$ cat src/rtl/dut_equiv_sequencer.sv
// Stimulus/compare sequencer for equivalence runs of an original and a reduced netlist.
// Drives LFSR vectors into both netlists, waits a settle time, then compares the results and tracks failures.
module dut_equiv_sequencer #(
    parameter int IN_W   = 50,
    parameter int OUT_W  = 30,
    parameter int SETTLE = 2
) (
    input  logic             clk,
    input  logic             rst,
    input  logic             start,
    input  logic             abort,
    input  logic [63:0]      seed,
    input  logic [15:0]      num_vec,
    output logic [IN_W-1:0]  stim,
    input  logic [OUT_W-1:0] ref_out,
    input  logic [OUT_W-1:0] opt_out,
    output logic             busy,
    output logic             done,
    output logic             pass,
    output logic [15:0]      mismatch_cnt,
    output logic [15:0]      first_fail_idx,
    output logic [IN_W-1:0]  first_fail_stim,
    output logic [OUT_W-1:0] first_fail_diff
);
    // state   | meaning
    // IDLE    | waiting for start
    // APPLY   | drive current LFSR value onto stim
    // SETTLE  | let both netlists settle
    // COMPARE | sample and compare ref_out/opt_out
    // DONE    | results held until next start
    typedef enum logic [2:0] {S_IDLE, S_APPLY, S_SETTLE, S_COMPARE, S_DONE} state_t;

    localparam int SW = (SETTLE > 1) ? $clog2(SETTLE) : 1;

    state_t           r_state;
    state_t           w_next;
    logic [63:0]      r_lfsr;
    logic [15:0]      r_idx;
    logic [15:0]      r_num_vec;
    logic [SW-1:0]    r_settle;
    logic             r_aborted;
    logic             w_accept;
    logic             w_busy;
    logic             w_last;
    logic [OUT_W-1:0] w_diff;

    assign w_busy = (r_state == S_APPLY) || (r_state == S_SETTLE) || (r_state == S_COMPARE);
    assign w_accept = ((r_state == S_IDLE) || (r_state == S_DONE)) && start;
    assign w_last = (r_idx == (r_num_vec - 16'd1));
    assign w_diff = ref_out ^ opt_out;

    assign busy = w_busy;
    assign done = (r_state == S_DONE);
    assign pass = done && (mismatch_cnt == 16'd0) && !r_aborted;

    always_comb begin
        w_next = r_state;
        case (r_state)
            S_IDLE, S_DONE: if (start) w_next = (num_vec == 16'd0) ? S_DONE : S_APPLY;
            S_APPLY:        w_next = S_SETTLE;
            S_SETTLE:       if (r_settle == '0) w_next = S_COMPARE;
            S_COMPARE:      w_next = w_last ? S_DONE : S_APPLY;
            default:        w_next = S_IDLE;
        endcase
        // abort outranks every other transition, including a simultaneous start
        if (w_busy && abort) w_next = S_DONE;
    end

    always_ff @(posedge clk or posedge rst) begin
        if (rst) begin
            r_state         <= S_IDLE;
            r_lfsr          <= '0;
            r_idx           <= '0;
            r_num_vec       <= '0;
            r_settle        <= '0;
            r_aborted       <= 1'b0;
            stim            <= '0;
            mismatch_cnt    <= '0;
            first_fail_idx  <= '0;
            first_fail_stim <= '0;
            first_fail_diff <= '0;
        end else begin
            r_state <= w_next;
            if (w_accept) begin
                r_num_vec       <= num_vec;
                r_lfsr          <= (seed == 64'd0) ? 64'd1 : seed;
                r_idx           <= '0;
                r_aborted       <= 1'b0;
                mismatch_cnt    <= '0;
                first_fail_idx  <= '0;
                first_fail_stim <= '0;
                first_fail_diff <= '0;
            end else if (w_busy && abort) begin
                r_aborted <= 1'b1;
            end else begin
                case (r_state)
                    S_APPLY: begin
                        stim     <= r_lfsr[IN_W-1:0];
                        r_settle <= SW'(SETTLE - 1);
                    end
                    S_SETTLE: if (r_settle != '0) r_settle <= r_settle - SW'(1);
                    S_COMPARE: begin
                        if (w_diff != '0) begin
                            if (mismatch_cnt != 16'hFFFF) mismatch_cnt <= mismatch_cnt + 16'd1;
                            if (mismatch_cnt == 16'd0) begin
                                first_fail_idx  <= r_idx;
                                first_fail_stim <= stim;
                                first_fail_diff <= w_diff;
                            end
                        end
                        r_lfsr <= {r_lfsr[62:0], r_lfsr[63] ^ r_lfsr[62] ^ r_lfsr[60] ^ r_lfsr[59]};
                        if (!w_last) r_idx <= r_idx + 16'd1;
                    end
                    default: ;
                endcase
            end
        end
    end
endmodule

$ cat config.mk
export PLATFORM = asap7
export DESIGN_NAME = dut_equiv_sequencer
export DESIGN_NICKNAME = d
export VERILOG_FILES = /design/src/rtl/dut_equiv_sequencer.sv
export SDC_FILE = /design/constraint.sdc
export NUM_CORES = 1
export LEC_CHECK = 0
export BUFFER_PORTS_ARGS = -buffer_cell BUFx2_ASAP7_75t_R
export CAP_MARGIN = 10
export CORE_UTILIZATION = 41
export CORNER = TC
export CTS_BUF_LIST = BUFx4_ASAP7_75t_R BUFx8_ASAP7_75t_R
export CTS_CLUSTER_SIZE = 40
export DETAILED_ROUTE_END_ITERATION = 7
export PLACE_DENSITY = 0.64
export SYNTH_ARGS = -nofsm -noshare
export SYNTH_HDL_FRONTEND = slang
export SYNTH_SLANG_ARGS = --single-unit
$ cat constraint.sdc
# times in ps, capacitances in fF
create_clock -name clk -period 1140 [get_ports clk]
set_input_delay 0 -clock clk [delete_from_list [all_inputs] [get_ports clk]]
set_output_delay 0 -clock clk [all_outputs]
set_load 1 [all_outputs]
==> results of run 1 <==
## synthesized netlist by cell type
library cell,instances
AO21x1,27
AOI21x1,78
OR5x1,17
AO21x2,3
NOR2x2,1
NOR2x1,16
AND5x1,8
AND4x1,24
AND4x2,1
TIEHIx1,1
INVx1,192
AND2x2,14
AO22x1,1
AOI22x1,1
AO211x2,1
OA21x2,79
OA33x2,6
OR4x1,25
OAI22x1,97
AND3x1,22
BUFx4f,1
XOR2x2,11
AOI211x1,4
OAI21x1,12
OA211x2,69
AND5x2,1
NAND3x1,2
BUFx3,15
OR2x2,14
OR3x1,20
BUFx6f,3
OR5x2,1
DFFASRHQNx1,263
NOR3x1,1
AO221x1,1
AO32x1,3
NAND2x1,144
XNOR2x2,42
BUFx2,70
## cell type report
cell class	count	area, um^2	area share (%)
clock buffer	51	8.34	3.05
clock inverter	4	0.306	0.112
inverter	192	8.44	3.09
multi-input combinational	746	83.7	30.7
sequential	263	99.7	36.5
tap	162	4.72	1.73
tie	263	11.5	4.21
timing repair buffer	762	56.3	20.6
## metrics by stage
| step | worst slack [ps] | util [%] | hold slack (ps) |
|---|---|---|---|
| 2_1_floorplan | 414 | - | 8.72 |
| 3_3_place_gp | 570 | 48.2 | 28.5 |
| 3_5_place_dp | 566 | 48.2 | 28.7 |
| 4_1_cts | 541 | 56.1 | -19.5 |
| 5_1_grt | 480 | 56.8 | 0.503 |
| 6_report | 475 | 56.8 | -1.21 |
## logic make-up after synthesis
family	count (synthesis)	synth area share (%)
xor+xnor	53	4.28
other cells	1	0.0220
flops	263	50.1
buf+inv	281	7.73
compound gates	382	23.1
simple gates	311	14.7
## flip-flops by register name, summed over array words and instances, names as in the netlist
| name | cells |
|---|---|
| r_idx | 16 |
| first_fail_idx | 16 |
| r_state | 3 |
| r_lfsr | 64 |
| mismatch_cnt | 16 |
| first_fail_stim | 50 |
| r_aborted | 1 |
| r_num_vec | 16 |
| first_fail_diff | 30 |
| stim | 50 |
| r_settle | 1 |
## repair_timing
item | CTS | global route
hold buffers | 402 | 40
hold endpoints to repair | 211 | 31
setup endpoints to repair | 0 | 0
## final timing paths
path                                  start                   to  cells after the start  slack (ps)
worst max-delay path             r_state[0]  first_fail_diff[27]                      8         475
worst min-delay path                    rst   first_fail_stim[2]                      4          -1
min in group clk                ref_out[10]  first_fail_diff[10]                      6           3
max in group asynchronous               rst             stim[36]                      6         898
worst max register to register   r_state[0]  first_fail_diff[27]                      8         475
worst min register to register      stim[6]   first_fail_stim[6]                      1          53
## metal layers
layer  GRT usage [%]  up-vias  wire length (um)
M1                 -     6095                 -
M2              24.1     9195              1860
M3              21.6     1090              2630
M4              3.13      249               530
M5              3.56        0               269
M6                 0        0                 0
M7                 0        -                 0
## cell usage in the layout, fill, tap and decap left out, drive strengths merged, types with 18 or more instances in the layout
master,count
AND3,22
OA211,69
NAND2,144
TIEHI,263
OA21,79
OAI22,97
XNOR2,42
AND4,25
AOI21,78
DFFASRHQN,263
INV,196
OR5,18
AO21,30
OR3,20
BUF,813
OR4,25
## power by group
| group | switching (uW) | leakage [uW] | internal (uW) | total (uW) |
|---|---|---|---|---|
| sequential | 91.1 | 0.0440 | 358 | 450 |
| clock | 98.9 | 0.0116 | 141 | 240 |
| combinational | 252 | 0.148 | 241 | 493 |
## worst max-delay path, stage by stage, from the launching register on
cell         delay (ps)
DFFASRHQNx1          96
NAND2x1              48
OR2x2               117
AND5x1               70
AO32x1               59
OAI21x1              24
BUFx6f               44
OAI22x1              47
BUFx2                31
==> impl_results.md, run 1 <==
- Status: finished, violations left
- Failing checks: hold timing, slew limit
- DR vias: 16600
- Pin count of the biggest net entering global routing: 169
- Sequential share of the synthesized area: roughly half
- Achievable Freq: between 1.5 and 2 GHz
- Clock latency on the worst-skew pair: 84 ps
- Max-slew violations: 39
- Total detailed-routing wirelength: around 5300 um
- ANT cells: 0
- Hold WS: -1.21 ps
- WP data arrival: approximately 730 ps
- Synth area leaders: DFFASRHQNx1 50%, OAI22x1 7.1%, NAND2x1 6.3%
- Final Skew: approximately 6 ps
- Area growth, synth to finish: 37.3%
- Pwr dens: between 4000 and 5000 nW/um^2
- CTS tree: done
- Cell Count, Final, Fillers Out: around 2400
- GP Congestion: roughly 0.56
- CTS clk-pin slew, worst paths: about 14 ps
- Filler cells: 2457
- Worst vdd ir: between 1500 and 2000 uV
- Die Span Y: 24.0 um
- Die width: 24.0 um
- Final Hold Violating Endpoints: 8
- Clk root buf: BUFx8
- RSZ-0062 raised after global routing: false
- Final total power: between 1000 and 1500 uW
- Vias in the first global route: approximately 15000
- Synth cell types: 39
- Die area: 577 um^2
- Crit end category: flop
- Wirelength per Cell: between 2 and 2.5 um
- Cell accounting for the most synthesized area: DFFASRHQNx1
- Placed instance area: 232 um^2
- Slew @ Worst Pin: between 300 and 400 ps
- CTS H-tree lvls: 2
- Design Area, Final: roughly 270 um^2
- CORE AREA: around 480 um^2
- Antenna-violating nets left: 0
- DRT iter0 DRCs: ~320
- DP Cell Count: just under 2000
- Leak: 0.204 uW
- Tcrit/Tclk final: between 50% and 60%
- Path type of the worst setup path: reg -> reg
- Ys Warns: 1
- Max cap viols: 0
- DRC Markers: 0
- #FFs+latches synth: approximately 260
- Resized cells post-CTS: 0
- Starting Density: between 40% and 50%
- HPWL after detailed placement: between 3000 and 4000 um
- Critical Path RT: 1202 ps
- Synth Instances: between 1000 and 1500
- Hold Path Class: in -> async
- GR Overflow Total: 0
- Fin nets: between 2000 and 2500
- IO Port Bufs: ~310
- Final min period: around 670 ps
- Fraction of layout cells with a size suffix above 1: between 40% and 50%
- Post-CTS Setup Inserts: 0
- CTS buffer count: 35
- Global-route wire length before repair: between 8000 and 9000 um
- Setup_tns: 0 ps
- Final setup vio count: 0
- Clk sinks: ~260
- Bufs on Longest Clock Path: 3
- Worst rel slew slack: -17.9%
- Worst setup SP type: flop
- 1st-pass router iterations: 4
- Mean post-synth cell area: 0.154 um^2
- Synthesized area: between 150 and 200 um^2
- Overall Global Routing Usage: between 10% and 20%
- Via-per-instance ratio: between 6 and 7
- Critical path fanouts, max: between 70 and 80
- # IOs: between 300 and 400
- Top cell type's share of synthesized area: approximately half
- FP Rows: 81
Note: power is estimated with default switching activity, not from simulation.
==> run 2: changes to the inputs <==
PLACE_DENSITY = 0.66   (was 0.64)
clock period = 585 ps   (was 1140 ps; I/O delays follow)
==> run 2 against run 1 <==
Final cell count up 0.33%. Total power up 96%. Sequential share of layout area shrank 0.14 points. The flow now finishes without violations.
==> impl_results.md, run 2 (same netlist as run 1, synthesis figures left out) <==
- Final setup vio count: 0
- M3 Wirelength: ~2600 um
- # IOs: around 310
- Fin nets: between 2000 and 2500
- CP Buf/Inv Count: 2
- CP cell instances: NAND2x1 -> OR2x2 -> AND5x1 -> AO32x1 -> OR3x1 -> BUFx10 -> OAI22x1 -> BUFx2
- Max-slew violations: 0
- DRC Markers: 0
- CTS tree: done
- Final min period: roughly 510 ps
- Achievable Freq: a little under 2 GHz
- Worst rel slew slack: 20.8%
- Most flop-heavy register: r_lfsr
- WP data arrival: 582 ps
- Crit path max-delay family: simple AND/OR/NAND/NOR gates
- Clock latency on the worst-skew pair: 84 ps
- Worst vdd ir: 3970 uV
- Critical Path RT: roughly 660 ps
- Total detailed-routing wirelength: ~5300 um
- M4 WL: 487 um
- CTS buffer count: 35
- Pwr dens: between 8000 and 9000 nW/um^2
- Overall Global Routing Usage: about a tenth
- Area growth, synth to finish: 37.9%
- Die width: 24.0 um
- DRT iter0 DRCs: approximately 350
- Slowest-stage cell, CP: DFFASRHQNx1
- CTS clk-pin slew, worst paths: roughly 15 ps
- Commonest non-fill, non-tap cells in the layout: 754 x BUFx2, 263 x DFFASRHQNx1, 263 x TIEHIx1
- Max cap viols: 0
- Path type of the worst setup path: reg -> reg
- Vias in the first global route: 15600
- 1st-pass router iterations: 5
- Cell depth of the worst flop-to-flop path: 8
- Critical path fanouts, max: 96
- Pre-CTS WS: 132 ps
- HPWL after detailed placement: ~3400 um
- Pin count of the biggest net entering global routing: 106
- IO Port Bufs: 308
- Antenna-violating nets left: 0
- Crit end category: flop
- Hold depth: 5
- Slew @ Worst Pin: 254 ps
- R2R Setup Slk: 78 ps
- Worst reg2reg path startpoint: r_state[0]
- CTS H-tree lvls: 2
- Clk root buf: BUFx8
- Global-route wire length before repair: roughly 8000 um
- Via-per-instance ratio: around 6.8
- Starting Density: roughly two fifths
- Worst Hold Launch: start
- Largest regs: r_lfsr (64), first_fail_stim (50), stim (50)
- Bufs on Longest Clock Path: 3
- Final Skew: slightly below 6 ps
- Fraction of layout cells with a size suffix above 1: 46.7%
- Worst r2r dst: first_fail_diff[25]
- Die area: around 580 um^2
- M2 WL: between 1500 and 2000 um
- Hold Path Class: in -> reg
- Status: complete, no violations
- Worst setup SP type: flop
- Die Span Y: around 24 um
- RSZ-0062 raised after global routing: false
- GR Overflow Total: 0
- DR vias: around 17000
- Final Hold Violating Endpoints: 0
- FP Rows: 81
- Leak: around 0.2 uW
- Clk sinks: 263
- Min-Delay Endpoint: r_state[0]
- CP max stage delay: 98 ps
- Tcrit/Tclk final: about 87%
- ANT cells: 0
- Most common library cell in the layout ignoring fill and taps: BUFx2
- Wirelength per Cell: around 2.1 um
- Setup_tns: 0 ps
- GP Congestion: between 0.5 and 0.6
- Max reg flops: 64
- CORE AREA: between 400 and 500 um^2
- Setup ws final: between 70 and 80 ps
-- run 2: changes by cell type in the layout (fill, tap and decap cells not counted) --
| cell | delta |
|---|---|
| BUFx2 | +4 |
| BUFx4 | +4 |
| BUFx10 | +3 |
| BUFx3 | -3 |
| INVx4 | -2 |
| BUFx24 | -1 |
| BUFx8 | +1 |
| CKINVDCx5p33 | +1 |
| INVx8 | +1 |
-- run 2: per-layer routing --
metal / GRT usage, % / share of wire (%) / up-vias
M1: - / - / 6107
M2: 24.1 / 36 / 9208
M3: 21.3 / 49 / 1130
M4: 2.61 / 9.3 / 263
M5: 3.86 / 5.4 / 6
M6: 0 / 0.019 / 6
M7: 0.453 / 0.42 / -
-- run 2: worst max path at each step --
stage,startpoint,to,slack [ps],cells after the start
floorplan,r_num_vec[5],r_state[2],200,10
finish,r_state[0],first_fail_diff[25],78,8
detailed placement,r_state[0],first_fail_stim[22],132,7
global placement,r_state[0],first_fail_stim[25],143,7
CTS,r_state[0],first_fail_diff[24],107,8
global route,r_state[0],first_fail_diff[25],77,8
-- run 2: cell type report --
type | instances | area [um^2]
fill | 2368 | 207
sequential | 263 | 99.7
multi-input combinational | 746 | 83.7
timing repair buffer | 766 | 56.7
tie | 263 | 11.5
clock buffer | 55 | 8.75
inverter | 192 | 8.50
tap | 162 | 4.72
clock inverter | 4 | 0.539
-- run 2: tightest hold or removal path, delay by kind of cell --
kind                   cells  cell delay [ps]
AOI/OAI and AO/OA          3               61
buffers and inverters      2               37
-- run 2: repair_timing --
item                       CTS  global route
setup buffers                0             0
setup endpoints to repair    0             0
hold endpoints to repair   245            31
hold buffers               402            45
-- run 2: report_power, final --
| group | internal (uW) | switching [uW] | leakage (uW) |
|---|---|---|---|
| clock | 286 | 198 | 0.0121 |
| sequential | 698 | 177 | 0.0440 |
| combinational | 468 | 491 | 0.149 |
-- run 2: metrics by stage --
step | total power [uW] | cell area, um^2 | std cells | hold slack [ps] | util, %
2_1_floorplan | 1570 | 210 | 1553 | 8.72 | -
3_3_place_gp | 1730 | 232 | 1945 | 28.5 | 48.3
3_5_place_dp | 1740 | 232 | 1945 | 28.6 | 48.3
4_1_cts | 2320 | 271 | 2406 | -20.4 | 56.3
5_1_grt | 2410 | 274 | 2451 | 1.75 | 57.0
6_report | 2320 | 274 | 2451 | 4.09 | 57.0
==> run 3: changes to the inputs <==
ABC_AREA = 1   (was unset)
CORE_ASPECT_RATIO = 1.2   (was unset)
==> run 3 against run 2 <==
Maximum frequency up 11%. Via count up 1.2%. Sequential share of layout area down 1.6 points. First-iteration DRC count up 2.6%. Synthesized cell count up 16%. Critical path depth up 4. Utilization down 0.32 points. Sequential power up 5.0%. Non-clock buffer count up 20. Synthesized area up 5.3%.
==> impl_results.md, run 3 <==
- Status: complete, no violations
- Min-Delay Endpoint: r_lfsr[63]
- Mean post-synth cell area: approximately 0.14 um^2
- RSZ-0062 raised after global routing: false
- Fin nets: roughly 2600
- 1st-pass router iterations: 4
- Sequential share of the synthesized area: around 48%
- Synth area leaders: DFFASRHQNx1 48%, NAND2x1 11%, OAI21x1 6.8%
- Final Skew: about 5.8 ps
- Pin count of the biggest net entering global routing: 129
- WP data arrival: roughly 520 ps
- Hold depth: 7
- Die width: around 23 um
- Clock latency on the worst-skew pair: 87 ps
- Clk sinks: 263
- Count leader, synth: DFFASRHQNx1
- Die Span Y: 26.8 um
- Largest family of logic cells by synthesized area: simple AND/OR/NAND/NOR gates
- # IOs: between 300 and 400
- ANT cells: 0
- Global-route wire length before repair: roughly 8300 um
- Wirelength per Cell: 1.96 um
- Sw Ratio: between 30% and 40%
- DRT iter0 DRCs: between 300 and 400
- Overall Global Routing Usage: a little over a tenth
- GR Overflow Total: 0
- Adder-cell share of the synthesized area: 0%
- Crit end category: flop
- Cell accounting for the most synthesized area: DFFASRHQNx1
- Compound-Gate Fraction of Synth Area: 18.1%
- Setup_tns: 0 ps
- Worst reg2reg path startpoint: r_num_vec[1]
- CORE AREA: 506 um^2
- Filler cells: between 2000 and 3000
- Achievable Freq: about 2.2 GHz
- Clock network power share: 16.6%
- Critical path fanouts, max: 19
- CTS buffer count: 31
- Max cap viols: 0
- Worst vdd ir: 3110 uV
- Ys flop type: DFFASRHQNx1
- Via-per-instance ratio: between 6 and 7
- Design Area, Final: between 200 and 300 um^2
- Critical Path RT: about 650 ps
- Max-slew violations: 0
- Antenna-violating nets left: 0
- R2R Setup Slk: about 130 ps
- Worst r2r dst: r_idx[11]
- Simple logic cell fraction of the synthesized area: 21.2%
- Most flop-heavy register: r_lfsr
- Vias in the first global route: around 16000
- Post-synth top cells: 263 x DFFASRHQNx1, 261 x INVx1, 257 x NAND2x1
- Worst rel slew slack: a little under a third
- Placed instance area: 244 um^2
- Ys Warns: 1
- Int Power: ~1700 uW
- Worst Hold Launch: seed[63]
- Asr flop ratio synth: 100%
- Final min period: between 400 and 500 ps
- Final setup vio count: 0
- Final Hold Violating Endpoints: 0
- NetSw: 1100 uW
- Clk root buf: BUFx8
- HPWL after detailed placement: 3460 um
- Pwr dens: 9600 nW/um^2
- Bufs on Longest Clock Path: 3
- IO Port Bufs: a little over 300
- Synthesized area: 209 um^2
- GP Congestion: 0.574
- Comb power frac: 50.0%
- Area growth, synth to finish: 36.9%
- Synth cell types: 35
- Commonest non-fill, non-tap cells in the layout: 770 x BUFx2, 263 x DFFASRHQNx1, 263 x TIEHIx1
- Sequential cell area: between 90 and 100 um^2
- Tcrit/Tclk final: approximately four fifths
- CTS clk-pin slew, worst paths: ~16 ps
- Leak: ~0.21 uW
- Die area: just over 600 um^2
- DR vias: 16900
- Slew @ Worst Pin: approximately 220 ps
- Path type of the worst setup path: reg -> reg
- DRC Markers: 0
- Top cell type's share of synthesized area: between 40% and 50%
- Worst setup SP type: flop
- Hold Path Class: in -> reg
- #FFs+latches synth: ~260
- CTS tree: done
- CTS H-tree lvls: 1
- Cell depth of the worst flop-to-flop path: 12
- Total detailed-routing wirelength: 5300 um
- Sequential share of power: approximately 33%
- XOR/XNOR share of the synthesized area: about 4.4%
- Fraction of layout cells with a size suffix above 1: approximately two fifths
- FP Rows: just over 90
- Starting Density: 41.4%
- Multi-input logic area: roughly 90 um^2
- Most common library cell in the layout ignoring fill and taps: BUFx2
- Synth Instances: roughly 1500
- Max reg flops: 64
- Largest regs: r_lfsr (64), first_fail_stim (50), stim (50)
==> run 3: cell count changes in the layout (fill, tap and decap cells not counted), sizes merged, moves of 74 or more <==
cell   previous run  this run
INV             195       269
OAI22            97         1
AO21             30       131
NAND2           144       268
NOR2             17       103
OAI21            12       122
==> run 3: logic make-up after synthesis <==
family,after synthesis
other cells,1
buf+inv,342
flops,263
simple gates,472
xor+xnor,58
compound gates,358
==> run 3: per-stage QoR <==
step                util [%]  worst slack (ps)  power (uW)  cells  hold WS, ps
finish                  56.7               127        2750   2703         5.05
global route            56.7               108        2860   2703        0.923
CTS                     56.5               123        2760   2690        -21.5
detailed placement      48.3               121        2160   2182         26.2
global placement        48.3               133        2150   2182         25.9
floorplan                  -               215        1920   1756         7.90
==> run 3: cell type report <==
type | count | area share (%)
timing repair buffer | 786 | 20.4
tap | 182 | 1.85
inverter | 263 | 4.06
clock inverter | 6 | 0.137
multi-input combinational | 888 | 32.0
clock buffer | 52 | 2.82
tie | 263 | 4.01
sequential | 263 | 34.8
==> run 3: routing by layer <==
layer	routed length (um)	GRT usage (%)	part of all wire (%)	up-vias
M1	-	-	-	6455
M2	1840	22.8	35	9205
M3	2680	22.7	51	1037
M4	519	2.51	9.8	229
M5	262	3.36	4.9	0
M6	0	0	0	0
M7	0	0	0	-
==> run 3: worst max-delay path, stage by stage, from the launching register on <==
cell	delay (ps)
DFFASRHQNx1	89
NAND2x2	37
NOR2x2	33
NAND2x2	21
XNOR2x2	39
NOR2x1	12
NAND2x1	11
NOR2x1	17
NAND3x1	20
AOI21x1	68
BUFx6f	55
NAND2x1	19
OAI21x1	10
==> run 3: worst max path at each step <==
stage	startpoint	to	slack, ps	depth (start not counted)
3_3_place_gp	r_num_vec[1]	r_idx[13]	133	12
4_1_cts	r_num_vec[1]	r_idx[11]	123	12
5_1_grt	r_num_vec[1]	r_idx[13]	108	12
3_5_place_dp	r_num_vec[1]	r_idx[11]	121	12
2_1_floorplan	r_num_vec[4]	r_idx[0]	215	13
6_report	r_num_vec[1]	r_idx[11]	127	12
==> run 3: repair_timing <==
item,4_1_cts,5_1_grt
hold buffers,450,13
setup buffers,0,0
endpoints found under the setup margin,0,0
endpoints found under the hold margin,230,7
==> run 3: power groups by stage <==
stage / logic, uW / clock network, uW / registers [uW]
after floorplan: 1020 / 0 / 902
after global placement: 1220 / 0 / 927
after detailed placement: 1230 / 0 / 931
after CTS: 1370 / 462 / 920
after global routing: 1450 / 481 / 933
final: 1380 / 456 / 919
